[src/rtl/adc_serial_pkg.sv]
// Shared constants, state encoding and result packing for the ADC serial responder.
package adc_serial_pkg;

    localparam int unsigned WORD_W      = 16;
    localparam int unsigned SMP_W       = 11;
    localparam int unsigned CONV_CYCLES = 100;
    localparam int unsigned CONV_CNT_W  = $clog2(CONV_CYCLES);

    // Result word field positions
    localparam int unsigned CH_MSB  = 15;
    localparam int unsigned CH_LSB  = 14;
    localparam int unsigned SMP_MSB = 10;

    // Control word fields
    localparam int unsigned WR_EN_BIT  = 15;
    localparam int unsigned CH_SEL_MSB = 1;
    localparam int unsigned CH_SEL_LSB = 0;

    // Receive bit counter saturates one past a full word so long frames stay distinguishable
    localparam int unsigned BIT_CNT_W   = 5;
    localparam int unsigned BIT_CNT_MAX = WORD_W + 1;
    localparam int unsigned ERR_CNT_W   = 8;

    typedef enum logic [0:0] {
        StIdle,
        StConv
    } conv_state_e;

    // Pack channel and sample into the result word; unused middle bits are zero
    function automatic logic [WORD_W-1:0] build_result(input logic [1:0]       ch,
                                                       input logic [SMP_W-1:0] smp);
        logic [WORD_W-1:0] word;
        word                  = '0;
        word[CH_MSB:CH_LSB]   = ch;
        word[SMP_MSB:0]       = smp;
        return word;
    endfunction

endpackage

[src/rtl/sync_edge.sv]
// Two-flop synchronizer for an asynchronous pin with single-cycle rise/fall pulses.
module sync_edge #(
    parameter bit ResetVal = 1'b0
) (
    input  logic CLOCK_50,
    input  logic reset_n,
    input  logic d_i,
    output logic rise_o,
    output logic fall_o
);

    logic meta_q, meta_d;
    logic sync_q, sync_d;
    logic prev_q, prev_d;

    // Next-state for the synchronizer chain and the edge-history flop
    always_comb begin
        meta_d = d_i;
        sync_d = meta_q;
        prev_d = sync_q;
    end

    // Reset to the pin's idle level so release does not fake an edge
    always_ff @(posedge CLOCK_50) begin
        if (!reset_n) begin
            meta_q <= ResetVal;
            sync_q <= ResetVal;
            prev_q <= ResetVal;
        end else begin
            meta_q <= meta_d;
            sync_q <= sync_d;
            prev_q <= prev_d;
        end
    end

    assign rise_o = sync_q & ~prev_q;
    assign fall_o = ~sync_q & prev_q;

endmodule

[src/rtl/adc_serial_responder.sv]
// Emulated 4-channel serial ADC: framed control words in, timed conversion, framed result out.
module adc_serial_responder
    import adc_serial_pkg::*;
(
    input  logic                 CLOCK_50,
    input  logic                 reset_n,
    input  logic                 sclk_in,
    input  logic                 tfs_n,
    input  logic                 rfs_n,
    input  logic                 din,
    output logic                 dout,
    output logic                 dout_oe,
    input  logic [SMP_W-1:0]     ch0_smp,
    input  logic [SMP_W-1:0]     ch1_smp,
    input  logic [SMP_W-1:0]     ch2_smp,
    input  logic [SMP_W-1:0]     ch3_smp,
    output logic                 conv_busy,
    output logic [1:0]           last_ch,
    output logic [ERR_CNT_W-1:0] frame_err_cnt
);

    logic sclk_rise, sclk_fall;
    logic tfs_rise, tfs_fall;
    logic rfs_rise, rfs_fall;

    sync_edge #(.ResetVal(1'b0)) u_sync_sclk (
        .CLOCK_50 (CLOCK_50),
        .reset_n  (reset_n),
        .d_i      (sclk_in),
        .rise_o   (sclk_rise),
        .fall_o   (sclk_fall)
    );

    sync_edge #(.ResetVal(1'b1)) u_sync_tfs (
        .CLOCK_50 (CLOCK_50),
        .reset_n  (reset_n),
        .d_i      (tfs_n),
        .rise_o   (tfs_rise),
        .fall_o   (tfs_fall)
    );

    sync_edge #(.ResetVal(1'b1)) u_sync_rfs (
        .CLOCK_50 (CLOCK_50),
        .reset_n  (reset_n),
        .d_i      (rfs_n),
        .rise_o   (rfs_rise),
        .fall_o   (rfs_fall)
    );

    // din needs the same two-flop delay as sclk so data lines up with the SCLK rise pulse
    logic din_meta_q, din_meta_d;
    logic din_s_q, din_s_d;

    // RX engine state
    logic                 rx_active_q, rx_active_d;
    logic [BIT_CNT_W-1:0] bit_cnt_q, bit_cnt_d;
    logic [WORD_W-1:0]    rx_shift_q, rx_shift_d;
    logic                 accept_q, accept_d;
    logic [1:0]           accept_ch_q, accept_ch_d;
    logic [ERR_CNT_W-1:0] err_cnt_q, err_cnt_d;

    // Conversion state
    conv_state_e           state_q, state_d;
    logic [CONV_CNT_W-1:0] conv_cnt_q, conv_cnt_d;
    logic [1:0]            conv_ch_q, conv_ch_d;
    logic [WORD_W-1:0]     result_q, result_d;
    logic [1:0]            last_ch_q, last_ch_d;
    logic [SMP_W-1:0]      smp_sel;

    // TX engine state
    logic              tx_active_q, tx_active_d;
    logic [WORD_W-1:0] tx_shift_q, tx_shift_d;
    logic              dout_q, dout_d;
    logic              dout_oe_q, dout_oe_d;

    // din synchronizer
    always_comb begin
        din_meta_d = din;
        din_s_d    = din_meta_q;
    end

    // RX: frame tracking, bit capture and end-of-frame classification
    always_comb begin
        rx_active_d = rx_active_q;
        bit_cnt_d   = bit_cnt_q;
        rx_shift_d  = rx_shift_q;
        accept_d    = 1'b0;
        accept_ch_d = accept_ch_q;
        err_cnt_d   = err_cnt_q;
        if (tfs_fall) begin
            rx_active_d = 1'b1;
            bit_cnt_d   = '0;
            rx_shift_d  = '0;
        end else if (tfs_rise && rx_active_q) begin
            rx_active_d = 1'b0;
            if (bit_cnt_q == BIT_CNT_W'(WORD_W)) begin
                // Full word with the write-enable clear is a legal no-op
                if (rx_shift_q[WR_EN_BIT]) begin
                    accept_d    = 1'b1;
                    accept_ch_d = rx_shift_q[CH_SEL_MSB:CH_SEL_LSB];
                end
            end else if (err_cnt_q != '1) begin
                err_cnt_d = err_cnt_q + 1'b1;
            end
        end else if (rx_active_q && sclk_rise) begin
            rx_shift_d = {rx_shift_q[WORD_W-2:0], din_s_q};
            if (bit_cnt_q != BIT_CNT_W'(BIT_CNT_MAX)) begin
                bit_cnt_d = bit_cnt_q + 1'b1;
            end
        end
    end

    // Sample source for the channel being converted
    always_comb begin
        case (conv_ch_q)
            2'd0:    smp_sel = ch0_smp;
            2'd1:    smp_sel = ch1_smp;
            2'd2:    smp_sel = ch2_smp;
            default: smp_sel = ch3_smp;
        endcase
    end

    // Conversion FSM: a new accept always restarts, abandoning any conversion in flight
    always_comb begin
        state_d    = state_q;
        conv_cnt_d = conv_cnt_q;
        conv_ch_d  = conv_ch_q;
        result_d   = result_q;
        last_ch_d  = last_ch_q;
        if (accept_q) begin
            state_d    = StConv;
            conv_cnt_d = CONV_CNT_W'(CONV_CYCLES - 1);
            conv_ch_d  = accept_ch_q;
        end else begin
            case (state_q)
                StIdle: ;
                StConv: begin
                    if (conv_cnt_q == '0) begin
                        result_d  = build_result(conv_ch_q, smp_sel);
                        last_ch_d = conv_ch_q;
                        state_d   = StIdle;
                    end else begin
                        conv_cnt_d = conv_cnt_q - 1'b1;
                    end
                end
                default: state_d = StIdle;
            endcase
        end
    end

    // TX: load from result_d so a completion in the same cycle as the RFS fall is seen
    always_comb begin
        tx_active_d = tx_active_q;
        tx_shift_d  = tx_shift_q;
        if (rfs_fall) begin
            tx_active_d = 1'b1;
            tx_shift_d  = result_d;
        end else if (rfs_rise) begin
            tx_active_d = 1'b0;
        end else if (tx_active_q && sclk_fall) begin
            tx_shift_d = {tx_shift_q[WORD_W-2:0], 1'b0};
        end
        dout_oe_d = tx_active_q;
        dout_d    = tx_active_q & tx_shift_q[WORD_W-1];
    end

    // Input, RX and conversion registers
    always_ff @(posedge CLOCK_50) begin
        if (!reset_n) begin
            din_meta_q  <= 1'b0;
            din_s_q     <= 1'b0;
            rx_active_q <= 1'b0;
            bit_cnt_q   <= '0;
            rx_shift_q  <= '0;
            accept_q    <= 1'b0;
            accept_ch_q <= '0;
            err_cnt_q   <= '0;
            state_q     <= StIdle;
            conv_cnt_q  <= '0;
            conv_ch_q   <= '0;
            result_q    <= '0;
            last_ch_q   <= '0;
        end else begin
            din_meta_q  <= din_meta_d;
            din_s_q     <= din_s_d;
            rx_active_q <= rx_active_d;
            bit_cnt_q   <= bit_cnt_d;
            rx_shift_q  <= rx_shift_d;
            accept_q    <= accept_d;
            accept_ch_q <= accept_ch_d;
            err_cnt_q   <= err_cnt_d;
            state_q     <= state_d;
            conv_cnt_q  <= conv_cnt_d;
            conv_ch_q   <= conv_ch_d;
            result_q    <= result_d;
            last_ch_q   <= last_ch_d;
        end
    end

    // TX registers; dout is registered once more after the shifter
    always_ff @(posedge CLOCK_50) begin
        if (!reset_n) begin
            tx_active_q <= 1'b0;
            tx_shift_q  <= '0;
            dout_q      <= 1'b0;
            dout_oe_q   <= 1'b0;
        end else begin
            tx_active_q <= tx_active_d;
            tx_shift_q  <= tx_shift_d;
            dout_q      <= dout_d;
            dout_oe_q   <= dout_oe_d;
        end
    end

    assign dout          = dout_q;
    assign dout_oe       = dout_oe_q;
    assign conv_busy     = (state_q == StConv);
    assign last_ch       = last_ch_q;
    assign frame_err_cnt = err_cnt_q;

endmodule

[config.mk]
export PLATFORM = asap7
export DESIGN_NAME = adc_serial_responder
export DESIGN_NICKNAME = d
export VERILOG_FILES = /design/src/rtl/adc_serial_pkg.sv /design/src/rtl/sync_edge.sv /design/src/rtl/adc_serial_responder.sv
export SDC_FILE = /design/constraint.sdc
export NUM_CORES = 1
export LEC_CHECK = 0
export ABC_CLOCK_PERIOD_IN_PS = 430
export BUFFER_PORTS_ARGS = -buffer_cell BUFx4_ASAP7_75t_R
export CAP_MARGIN = 20
export CORE_ASPECT_RATIO = 0.6
export CORE_UTILIZATION = 30
export CORNER = TC
export DETAILED_ROUTE_END_ITERATION = 10
export PLACE_DENSITY = 0.52
export SYNTH_ARGS = -nofsm -noshare
export SYNTH_HDL_FRONTEND = slang
export SYNTH_SLANG_ARGS = --single-unit
[constraint.sdc]
# times in ps, capacitances in fF
create_clock -name CLOCK_50 -period 430 [get_ports CLOCK_50]
set_input_delay 43 -clock CLOCK_50 [delete_from_list [all_inputs] [get_ports CLOCK_50]]
set_output_delay 43 -clock CLOCK_50 [all_outputs]
set_load 5 [all_outputs]
# Word-level counts from Yosys, hierarchy flattened

Cells that the tools add are included.

Bitwise operators: 19
Muxes and demuxes: 18
Reductions and logical operators: 20
Add/sub/neg operators: 3
Equal/unequal tests: 7

Operator list:

| operator                                                                 | count |
|---|---|
| 16-bit two-way mux                                                       | 6 |
| 11-bit case mux with 3 select lines                                      | 1 |
| 7-bit two-way mux                                                        | 3 |
| 1-bit inverter                                                           | 12 |
| 8-bit by 1-bit adder with 8-bit output (second input constant)           | 1 |
| 1-bit two-way mux                                                        | 8 |
| 8-bit inequality test (second input constant)                            | 1 |
| 2-bit AND reduction                                                      | 4 |
| 4-bit AND reduction                                                      | 2 |
| 2-bit nonzero test                                                       | 4 |
| 1-bit AND                                                                | 7 |
| 7-bit zero test                                                          | 1 |
| 7-bit by 1-bit subtractor with 7-bit output (second input constant)      | 1 |
| 3-bit AND reduction                                                      | 2 |
| 5-bit by 1-bit adder with 5-bit output (second input constant)           | 1 |
| 5-bit equality test (second input constant)                              | 1 |
| 5-bit inequality test (second input constant)                            | 1 |
| 2-bit OR reduction                                                       | 2 |
| 4-bit OR reduction                                                       | 1 |
| 1-bit logical AND                                                        | 3 |
| 2-bit by 1-bit equality test with 1-bit output (second input constant)   | 1 |
| 2-bit equality test (second input constant)                              | 1 |
| 2-bit zero test                                                          | 1 |
| 2-bit by 1-bit inequality test with 1-bit output (second input constant) | 1 |
| 2-bit inequality test (second input constant)                            | 1 |

Logic and storage cells: 94
Bits in registers: 91
Output and inout port bits: 13
Bits of input ports: 50

# Depth between registers and ports, before layout

Gate-level depths: netlist (run 1).

Depth after elaboration: 6
Gate-level depth with buffers: 7

# By module

From an unflattened synthesis (run 1), not the netlist that was laid out.

Cells, all modules: 472
Area, all modules: 60.872 um2

Modules (own cells, without submodules):

| module                      | area an instance (um2) | seq. area each (um2) | times used | cells each |
|---|---|---|---|---|
| adc_serial_responder        | 56.264                 | 23.911               | 1          | 442 |
| sync_edge at u_sync_rfs ... | 1.473                  | 0.875                | 2          | 10 |
| sync_edge at u_sync_sclk    | 1.662                  | 0.875                | 1          | 10 |

# Least setup slack after synthesis (run 1)

OpenSTA, ideal clock, no wires.

Path type: flip-flop to flip-flop
From: register conv_cnt_q[3]
To: register tx_shift_q[10]
Path slack: 171.8 ps
Library setup time: 20.4 ps
Arrival time: 237.8 ps
Clock period less this slack: 258.2 ps
Cell stages (with the launch flop): 8
Path through: DFFHQNx1 NAND2x2 OR5x1 BUFx6f BUFx12f NAND2x1 OA21x2 AO32x2

Longest elaborated chain between the ends: 5

Ends and longest elaborated chain:

| element                | RTL line                    | source |
|---|---|---|
| from (decl)            | adc_serial_responder.sv:64  | `logic [CONV_CNT_W-1:0] conv_cnt_q, conv_cnt_d;` |
| from (signal assigned) | adc_serial_responder.sv:193 | `conv_cnt_q <= conv_cnt_d;` |
| 7-bit zero test        | adc_serial_responder.sv:138 | `if (conv_cnt_q == '0) begin` |
| 16-bit two-way mux     | adc_serial_responder.sv:138 |  |
| 16-bit two-way mux     | adc_serial_responder.sv:135 | `case (state_q)` |
| 16-bit two-way mux     | adc_serial_responder.sv:130 | `if (accept_q) begin` |
| 16-bit two-way mux     | adc_serial_responder.sv:155 | `if (rfs_fall) begin` |
| to (signal assigned)   | adc_serial_responder.sv:209 | `tx_shift_q <= tx_shift_d;` |
| to (decl)              | adc_serial_responder.sv:72  | `logic [WORD_W-1:0] tx_shift_q, tx_shift_d;` |

Every way passes these cells.
A chain may end at the register's enable or synchronous reset.

# Worst setup path after layout (run 1)

From: register accept_q
To: register tx_shift_q[3]

Longest elaborated chain between the ends: 2

Ends and longest elaborated chain:

| element                | RTL line                    | source |
|---|---|---|
| from (decl)            | adc_serial_responder.sv:58  | `logic accept_q, accept_d;` |
| from (signal assigned) | adc_serial_responder.sv:189 | `accept_q <= accept_d;` |
| 16-bit two-way mux     | adc_serial_responder.sv:130 |  |
| 16-bit two-way mux     | adc_serial_responder.sv:155 |  |

Every way passes these cells.

==> results of run 1 <==
[layout make-up]
type                            instances  area (um2)  share of cell area
Inverter                               73        3.24              0.0453
Multi-Input combinational cell        298        30.4               0.425
Timing Repair Buffer                   70        7.04              0.0985
Tap cell                               82        2.39              0.0334
Clock buffer                           14        1.76              0.0247
Clock inverter                          2       0.146             0.00204
Sequential cell                        91        26.6               0.371
[worst paths after layout]
kind | startpoint | to | slack [ps] | cells after the start
worst min register to register | u_sync_tfs.meta_q$_SDFF_PN1_ | u_sync_tfs.prev_d$_SDFF_PN1_ | 48 | 1
worst max-delay path | accept_q$_SDFF_PP0_ | tx_shift_q[3]$_SDFFE_PN0P_ | 127 | 6
worst min-delay path | rfs_n | u_sync_rfs.meta_q$_SDFF_PN1_ | 5 | 2
worst max register to register | accept_q$_SDFF_PP0_ | tx_shift_q[3]$_SDFFE_PN0P_ | 127 | 6
[cell families (layout without fill, tap and decap cells)]
family	after synthesis	in the layout
adder cells (fa/ha/maj)	2	2
AO/OA/AOI/OAI	106	106
AND/OR/NAND/NOR	183	183
buffers and inverters	101	159
flip-flops	91	91
XOR/XNOR	7	7
[timing repair]
item,CTS,global route
hold buffers,2,1
hold endpoints to repair,2,1
setup buffers,0,0
[power groups by stage]
stage | clock network (mW) | registers, mW | logic [mW]
floorplan | 0 | 0.265 | 0.0198
global route | 0.171 | 0.255 | 0.0354
finish | 0.161 | 0.255 | 0.0335
detailed placement | 0 | 0.266 | 0.0334
global placement | 0 | 0.266 | 0.0331
CTS | 0.164 | 0.255 | 0.0338
[flip-flops by register name, summed over array words and instances, names as in the netlist, 5 cells and up]
signal,count
result_q,16
tx_shift_q,16
bit_cnt_q,5
conv_cnt_q,7
frame_err_cnt,8
rx_shift_q,16
[layer usage]
layer	GRT usage	part of all wire	up-vias
M5	0.0193	0.047	0
M2	0.129	0.47	2240
M7	0	0	-
M6	0	0	0
M1	-	-	1731
M3	0.0867	0.42	157
M4	0.0186	0.059	56
[through the flow]
step | utilization | power, mW | area [um2] | std cells
2_1_floorplan | - | 0.285 | 62.8 | 490
3_3_place_gp | 0.336 | 0.299 | 69.4 | 611
3_5_place_dp | 0.336 | 0.299 | 69.4 | 611
4_1_cts | 0.346 | 0.453 | 71.4 | 629
5_1_grt | 0.347 | 0.461 | 71.5 | 630
6_report | 0.347 | 0.450 | 71.5 | 630
[layout by cell type (no fill, tap or decap), drive strengths merged, types with 3 or more instances in the layout]
master / synthesis / layout
DFFHQN: 91 / 91
NAND2: 87 / 87
BUF: 28 / 84
INV: 73 / 75
OA211: 55 / 55
AND2: 28 / 28
OA21: 22 / 22
NOR2: 18 / 18
AND3: 17 / 17
OR3: 11 / 11
AO21: 8 / 8
XNOR2: 7 / 7
AND4: 6 / 6
AND5: 5 / 5
AO32: 5 / 5
OAI21: 4 / 4
OR2: 4 / 4
AOI211: 4 / 4
AOI21: 4 / 4
OR5: 3 / 3
OR4: 3 / 3
==> results.yml, run 1 <==
outcome:
  outcome: "complete, no violations"
synthesis:
  syn-cell-area_um2: 62.8
  ys_top_cells_by_count: "91 x DFFHQNx1, 86 x NAND2x1, 71 x INVx1, 55 x OA211x2, 27 x AND2x2"
  synth_top_area_share: 0.423
  ys.flop_type: "DFFHQNx1"
  synthesis.nets: 540
  async_flop_share: 0
  synth_simple_gate_area_frac: 0.264
  synth-warning-count: 1
  synth_cell_types: 35
  synth_xor_area_frac: 0.0181
  synthCells: 490
  synth-seq-cells: 91
  synth_comb_area_leader: "simple AND/OR/NAND/NOR gates"
  seq_area_frac_synth: 0.423
  synth_most_common_cell: "DFFHQNx1"
  synth_compound_area_frac: 0.197
  synth-adder-area-share: 0.00441
  synth_area_leaders: "DFFHQNx1 42%, NAND2x1 12%, OA211x2 10%"
  yosysTopAreaCell: "DFFHQNx1"
  syn_area_per_cell_um2: 0.128
pwr:
  intPower_uw: 349
  cellLeakagePower_nw: 70.1
  power_density_nw_per_um2: 6290
  p_sw_frac: 0.223
  pwr-share-clk: 0.359
  seq_power_share: 0.567
  p_sw_uw: 100
  ir_worst_vdd_mv: 1.98
  pwr-share-comb: 0.075
placed_design:
  port-buffer-count: 62
  hpwl_um: 805
  gp_congestion: 0.528
  place_ws_ps: 130
clocking:
  clkSinkCount: 91
  cts-root-buf: "BUFx4"
  cts_buffers: 9
  cts-resized-gates: 0
  clockBufferDepth: 2
  insertion_delay_ps: 65
  cts_tree: "built"
  clk_pin_slew_ps: 27
  htree_levels: 3
timing:
  fin_hold_ws_ps: 5.22
  setup_violations: 0
  finalCriticalPeriod_ps: 303
  setup_ws_ps: 127
  fin_crit_sh: 0.705
  worst_pin_slew_ps: 123
  rsz0062_at_grt: "no"
  max_freq_mhz: 3300
  final_hold_viol_count: 0
  slew-limit-headroom: 0.614
  slew_viol_final: 0
  setup_tns_ps: 0
  clock_skew_ps: 4.12
floorplanning:
  die_area_um2: 273
  io_pins: 63
  fp.dieH_um: 13.2
  coreArea_um2: 206
  rows: 41
  dieWidth_um: 20.7
  start_util: 0.304
job:
  maxCapViolations: 0
setup_path:
  cp_top_family: "flip-flops"
  worst-path-buf-inv: 1
  critPathSlowestCell: "DFFHQNx1"
  cp_cell_sequence: "NAND2x1, OR5x1, BUFx3, NAND2x1, OA21x2, OA211x2"
  worstSetupPathType: "reg -> reg"
  cp-start-kind: "flip-flop"
  slowest_delay_ps: 90
  cpMostUsedCell: "NAND2x1"
  cp-end-kind: "flip-flop"
  path_max_fanout: 33
  arrival_ps: 357
  crit_required_ps: 484
drt:
  drc: 0
  wl_um: 1140
  via_per_inst: 6.64
  route.m4.wl_um: 67
  detail-route-antenna-nets: 0
  route.m3.wl_um: 481
  routedWlPerCell_um: 1.80
  wl_m2_um: 534
  drt-pass1-iter-count: 4
  drtIter0Drc: 123
  num_vias: 4184
global_routing:
  grt_max_degree: 61
  grt_pass1_wl_um: 1830
  first_global_vias: 4013
  overflow: 0
  grt_use_total: 0.0512
layout:
  drive_above_1_share: 0.389
  filler_cell_count: 979
  area_growth_pct: 13.9
  nets: 593
  diodes: 0
hold_path:
  holdCritPathClass: "in -> reg"
No activity file was read; power rests on OpenSTA's default activity.
==> inputs of run 2 (changes only) <==
Settings changed: ABC_CLOCK_PERIOD_IN_PS 430 to 290.
Clock period 430 ps to 290 ps, I/O delays scaled along.
==> run 2 against run 1 <==
Critical path depth is the same. Sequential share of layout area fell by 0.55 points. Clock skew grew 0.66 ps. Sequential power increased by 48%. Critical path type unchanged. Highest routed layer unchanged.
==> results.yml, run 2 (synthesis gave the netlist of run 1 again) <==
outcome:
  outcome: "complete, no violations"
setup_path:
  slowest_delay_ps: 75
  r2r-end: "tx_shift_q[8]$_SDFFE_PN0P_"
  path_max_fanout: 33
  worstSetupPathType: "reg -> reg"
  rrSetupSlack_ps: 18
  critPathSlowestCell: "DFFHQNx1"
  crit_required_ps: 343
  r2r_start: "conv_cnt_q[2]$_SDFFE_PP0P_"
  cp_cell_sequence: "NAND2x2, OR5x1, BUFx6f, NAND2x1, OA21x2, AO32x2"
  cp-end-kind: "flip-flop"
  reg2reg_depth: 6
  cp-start-kind: "flip-flop"
  arrival_ps: 324
global_routing:
  first_global_vias: 3961
  grt_pass1_wl_um: 1830
  overflow: 0
  grt_use_total: 0.0514
  grt_max_degree: 37
floorplanning:
  coreArea_um2: 206
  dieWidth_um: 20.7
  fp.dieH_um: 13.2
  start_util: 0.304
  die_area_um2: 273
  io_pins: 63
  rows: 41
pwr:
  pwr-share-comb: 0.077
  seq_power_share: 0.564
  p_sw_frac: 0.226
  pwr-share-clk: 0.359
  ir_worst_vdd_mv: 2.35
  intPower_uw: 518
  cellLeakagePower_nw: 72.2
  p_sw_uw: 151
  power_density_nw_per_um2: 9220
layout:
  drive_above_1_share: 0.402
  area_growth_pct: 15.7
  nets: 605
  top_regs: "result_q (16), rx_shift_q (16), tx_shift_q (16)"
  final_common_cell: "DFFHQNx1"
  instances_no_fill: 642
  mostFrequentLayoutCells: "90 x DFFHQNx1, 86 x NAND2x1, 71 x INVx1, 71 x BUFx4, 55 x OA211x2"
  diodes: 0
clocking:
  insertion_delay_ps: 66
  clockBufferDepth: 2
  clk_pin_slew_ps: 28
  cts_tree: "built"
  clkSinkCount: 91
  cts-root-buf: "BUFx4"
  cts_buffers: 9
  htree_levels: 3
drt:
  wl_um: 1140
  num_vias: 4163
  drt-pass1-iter-count: 4
  drc: 0
  via_per_inst: 6.48
  drtIter0Drc: 147
  routedWlPerCell_um: 1.78
  detail-route-antenna-nets: 0
timing:
  clock_skew_ps: 4.78
  max_freq_mhz: 3680
  setup_tns_ps: 0
  rsz0062_at_grt: "no"
  slew-limit-headroom: 0.687
  worst_pin_slew_ps: 100
  setup_ws_ps: 18.4
  fin_crit_sh: 0.937
  slew_viol_final: 0
  final_hold_viol_count: 0
  finalCriticalPeriod_ps: 272
  fin_hold_ws_ps: 2.41
  setup_violations: 0
hold_path:
  worstHoldPathCells: 2
  hold_start: "reset_n"
  holdPathEnd: "u_sync_tfs.prev_q$_SDFF_PN1_"
  holdCritPathClass: "in -> reg"
placed_design:
  gp_congestion: 0.534
  port-buffer-count: 62
  hpwl_um: 818
  place_ws_ps: 21.8
  dp_cells: 620
job:
  maxCapViolations: 0
-- run 2: cell count changes in the layout (fill, tap and decap cells not counted), sizes merged --
cell,change
BUF,+12
-- run 2: stage by stage --
stage	instance area (um2)	total power, mW	util
6_report	72.6	0.669	0.352
5_1_grt	72.6	0.687	0.352
4_1_cts	72.4	0.673	0.351
3_5_place_dp	70.2	0.444	0.340
3_3_place_gp	70.2	0.444	0.340
2_1_floorplan	62.8	0.422	-
-- run 2: power by group through the flow --
stage | clock network, mW | logic [mW] | registers, mW
6_report | 0.240 | 0.0514 | 0.377
5_1_grt | 0.255 | 0.0544 | 0.377
4_1_cts | 0.244 | 0.0517 | 0.377
3_5_place_dp | 0 | 0.0507 | 0.393
3_3_place_gp | 0 | 0.0503 | 0.394
2_1_floorplan | 0 | 0.0293 | 0.393
-- run 2: layer usage --
metal  vias to the layer above  wire length [um]  track usage
M4                          57                65       0.0170
M7                           -                 0            0
M1                        1755                 -            -
M5                           0                56       0.0208
M6                           0                 0            0
M2                        2195               538        0.127
M3                         156               483       0.0890
-- run 2: area by class of cell --
class | count | area [um2]
clock buffers | 14 | 1.74
clock inverters | 2 | 0.190
fillers | 961 | 134
inverters | 73 | 3.24
multi-input cells | 298 | 30.4
flip-flops and latches | 91 | 26.6
well taps | 82 | 2.39
repair buffers | 82 | 8.11
-- run 2: worst max path at each step --
stage / slack (ps) / endpoint / startpoint
6_report: 18 / tx_shift_q[8]$_SDFFE_PN0P_ / conv_cnt_q[2]$_SDFFE_PP0P_
5_1_grt: 12 / tx_shift_q[9]$_SDFFE_PN0P_ / conv_cnt_q[2]$_SDFFE_PP0P_
4_1_cts: 23 / tx_shift_q[8]$_SDFFE_PN0P_ / conv_cnt_q[2]$_SDFFE_PP0P_
3_5_place_dp: 22 / tx_shift_q[9]$_SDFFE_PN0P_ / conv_cnt_q[2]$_SDFFE_PP0P_
3_3_place_gp: 28 / tx_shift_q[5]$_SDFFE_PN0P_ / conv_cnt_q[2]$_SDFFE_PP0P_
2_1_floorplan: 32 / tx_shift_q[10]$_SDFFE_PN0P_ / conv_cnt_q[3]$_SDFFE_PP0P_
-- run 2: critical path, delay by kind of cell (launching register included) --
| family | cells | cell delay (ps) |
|---|---|---|
| buffers and inverters | 1 | 33 |
| AOI/OAI and AO/OA | 2 | 52 |
| and+or+nand+nor | 3 | 88 |
| DFF | 1 | 75 |
-- run 2: repair_timing --
action                                  in CTS  in global routing
setup buffers                                0                  0
endpoints found under the setup margin       0                  0
hold buffers                                 4                  2
hold endpoints to repair                     4                  2
resized for setup                            0                  0
==> inputs of run 3 (changes only) <==
Settings changed: CTS_BUF_LIST set to BUFx4_ASAP7_75t_R.
==> run 3 against run 2 <==
Clock skew rose by 0.57 ps. Clock-buffer cell count decreased by 3. Power is 5.6% lower. Core utilization decreased by 0.20 points. Register-to-register slack got worse by 3 ps. Worst hold slack about the same. Critical path type unchanged.
==> results.yml, run 3 (synthesis gave the netlist of run 1 again) <==
floorplanning:
  fp.dieH_um: 13.2
  start_util: 0.304
  die_area_um2: 273
  coreArea_um2: 206
  dieWidth_um: 20.7
  io_pins: 63
  rows: 41
placed_design:
  hpwl_um: 818
  port-buffer-count: 62
  dpl_cell_area_um2: 70.2
  gp_congestion: 0.534
  place_ws_ps: 21.8
pwr:
  power_density_nw_per_um2: 8750
  ir_worst_vdd_mv: 2.05
  finalPower_uw: 632
  cellLeakagePower_nw: 71.5
drt:
  wl_um: 1140
  drt-pass1-iter-count: 4
  drtIter0Drc: 153
  routedWlPerCell_um: 1.78
  detail-route-antenna-nets: 0
  drc: 0
  via_per_inst: 6.42
  num_vias: 4124
timing:
  fin_crit_sh: 0.947
  final_hold_viol_count: 0
  max_freq_mhz: 3640
  setup_ws_ps: 15.3
  slew_viol_final: 0
  clock_skew_ps: 5.35
  fin_hold_ws_ps: 2.45
  finalCriticalPeriod_ps: 275
  rsz0062_at_grt: "no"
  setup_violations: 0
  worst_pin_slew_ps: 99.9
  slew-limit-headroom: 0.688
  setup_tns_ps: 0
layout:
  stdcell_area_um2: 72.2
  mostFrequentLayoutCells: "90 x DFFHQNx1, 86 x NAND2x1, 73 x BUFx4"
  area_growth_pct: 15.0
  multi_input_area_um2: 30.4
  diodes: 0
  top_regs: "result_q (16), rx_shift_q (16), tx_shift_q (16)"
  drive_above_1_share: 0.402
  final_common_cell: "DFFHQNx1"
  seq_area_um2: 26.6
  filler_cell_count: 963
  nets: 605
job:
  maxCapViolations: 0
global_routing:
  grt_max_degree: 37
  first_global_vias: 3960
  grt_pass1_wl_um: 1820
  grt_use_total: 0.0514
  overflow: 0
outcome:
  outcome: "complete, no violations"
clocking:
  clkSinkCount: 91
  clk_pin_slew_ps: 29
  cts_tree: "built"
  cts-resized-gates: 0
  htree_levels: 3
  clockBufferDepth: 2
  cts-root-buf: "BUFx4"
  insertion_delay_ps: 66
  cts_setup_buffers: 0
  cts_buffers: 9
setup_path:
  cp_cell_sequence: "NAND2x2, OR5x1, BUFx6f, NAND2x1, OA21x2, OA211x2"
  cp-end-kind: "flip-flop"
  critPathSlowestCell: "DFFHQNx1"
  slowest_delay_ps: 75
  path_max_fanout: 33
  cp-start-kind: "flip-flop"
  worstSetupPathType: "reg -> reg"
  crit_required_ps: 343
  arrival_ps: 328
hold_path:
  holdCritPathClass: "in -> reg"
==> run 3: cell count changes in the layout (fill, tap and decap cells not counted), sizes merged <==
cell and change:
INV +3, BUF -3
==> run 3: path summary, 6_finish.rpt <==
path | startpoint | end | slack (ps) | cells past startpoint
min | reset_n | u_sync_tfs.prev_q$_SDFF_PN1_ | 2 | 2
min reg2reg | u_sync_rfs.meta_q$_SDFF_PN1_ | u_sync_rfs.prev_d$_SDFF_PN1_ | 44 | 1
max | conv_cnt_q[2]$_SDFFE_PP0P_ | tx_shift_q[5]$_SDFFE_PN0P_ | 15 | 6
max reg2reg | conv_cnt_q[2]$_SDFFE_PP0P_ | tx_shift_q[5]$_SDFFE_PN0P_ | 15 | 6
==> run 3: critical path, delay by kind of cell, from the launching register on <==
| kind | cells | cell delay [ps] |
|---|---|---|
| buf+inv | 1 | 33 |
| simple gates | 3 | 89 |
| flops | 1 | 75 |
| compound gates | 2 | 52 |
==> run 3: power by group <==
part | internal (mW) | switching [mW] | leakage [nW]
clock | 0.0755 | 0.127 | 1.75
combinational | 0.0302 | 0.0212 | 49.7
sequential | 0.374 | 0.00320 | 20.0
total | 0.480 | 0.152 | 71.5
==> run 3: layout make-up <==
type,count,share of cell area
multi-input combinational,298,0.421
sequential,91,0.368
timing repair buffer,82,0.112
inverter,73,0.0448
tap,82,0.0331
clock buffer,11,0.0156
clock inverter,5,0.00545
==> run 3: metal layers <==
layer	global-route usage	up-vias	routed length, um
M3	0.0884	162	480
M4	0.0179	52	68
M1	-	1755	-
M7	0	-	0
M5	0.0204	0	54
M6	0	0	0
M2	0.127	2155	536
==> run 3: what timing repair did <==
item	CTS	global route
hold buffers	4	2
setup endpoints to repair	0	0
hold endpoints to repair	4	2
==> run 3: metrics by stage <==
stage	util	cells
floorplan	-	490
global placement	0.340	620
detailed placement	0.340	620
CTS	0.349	640
global route	0.350	642
finish	0.350	642
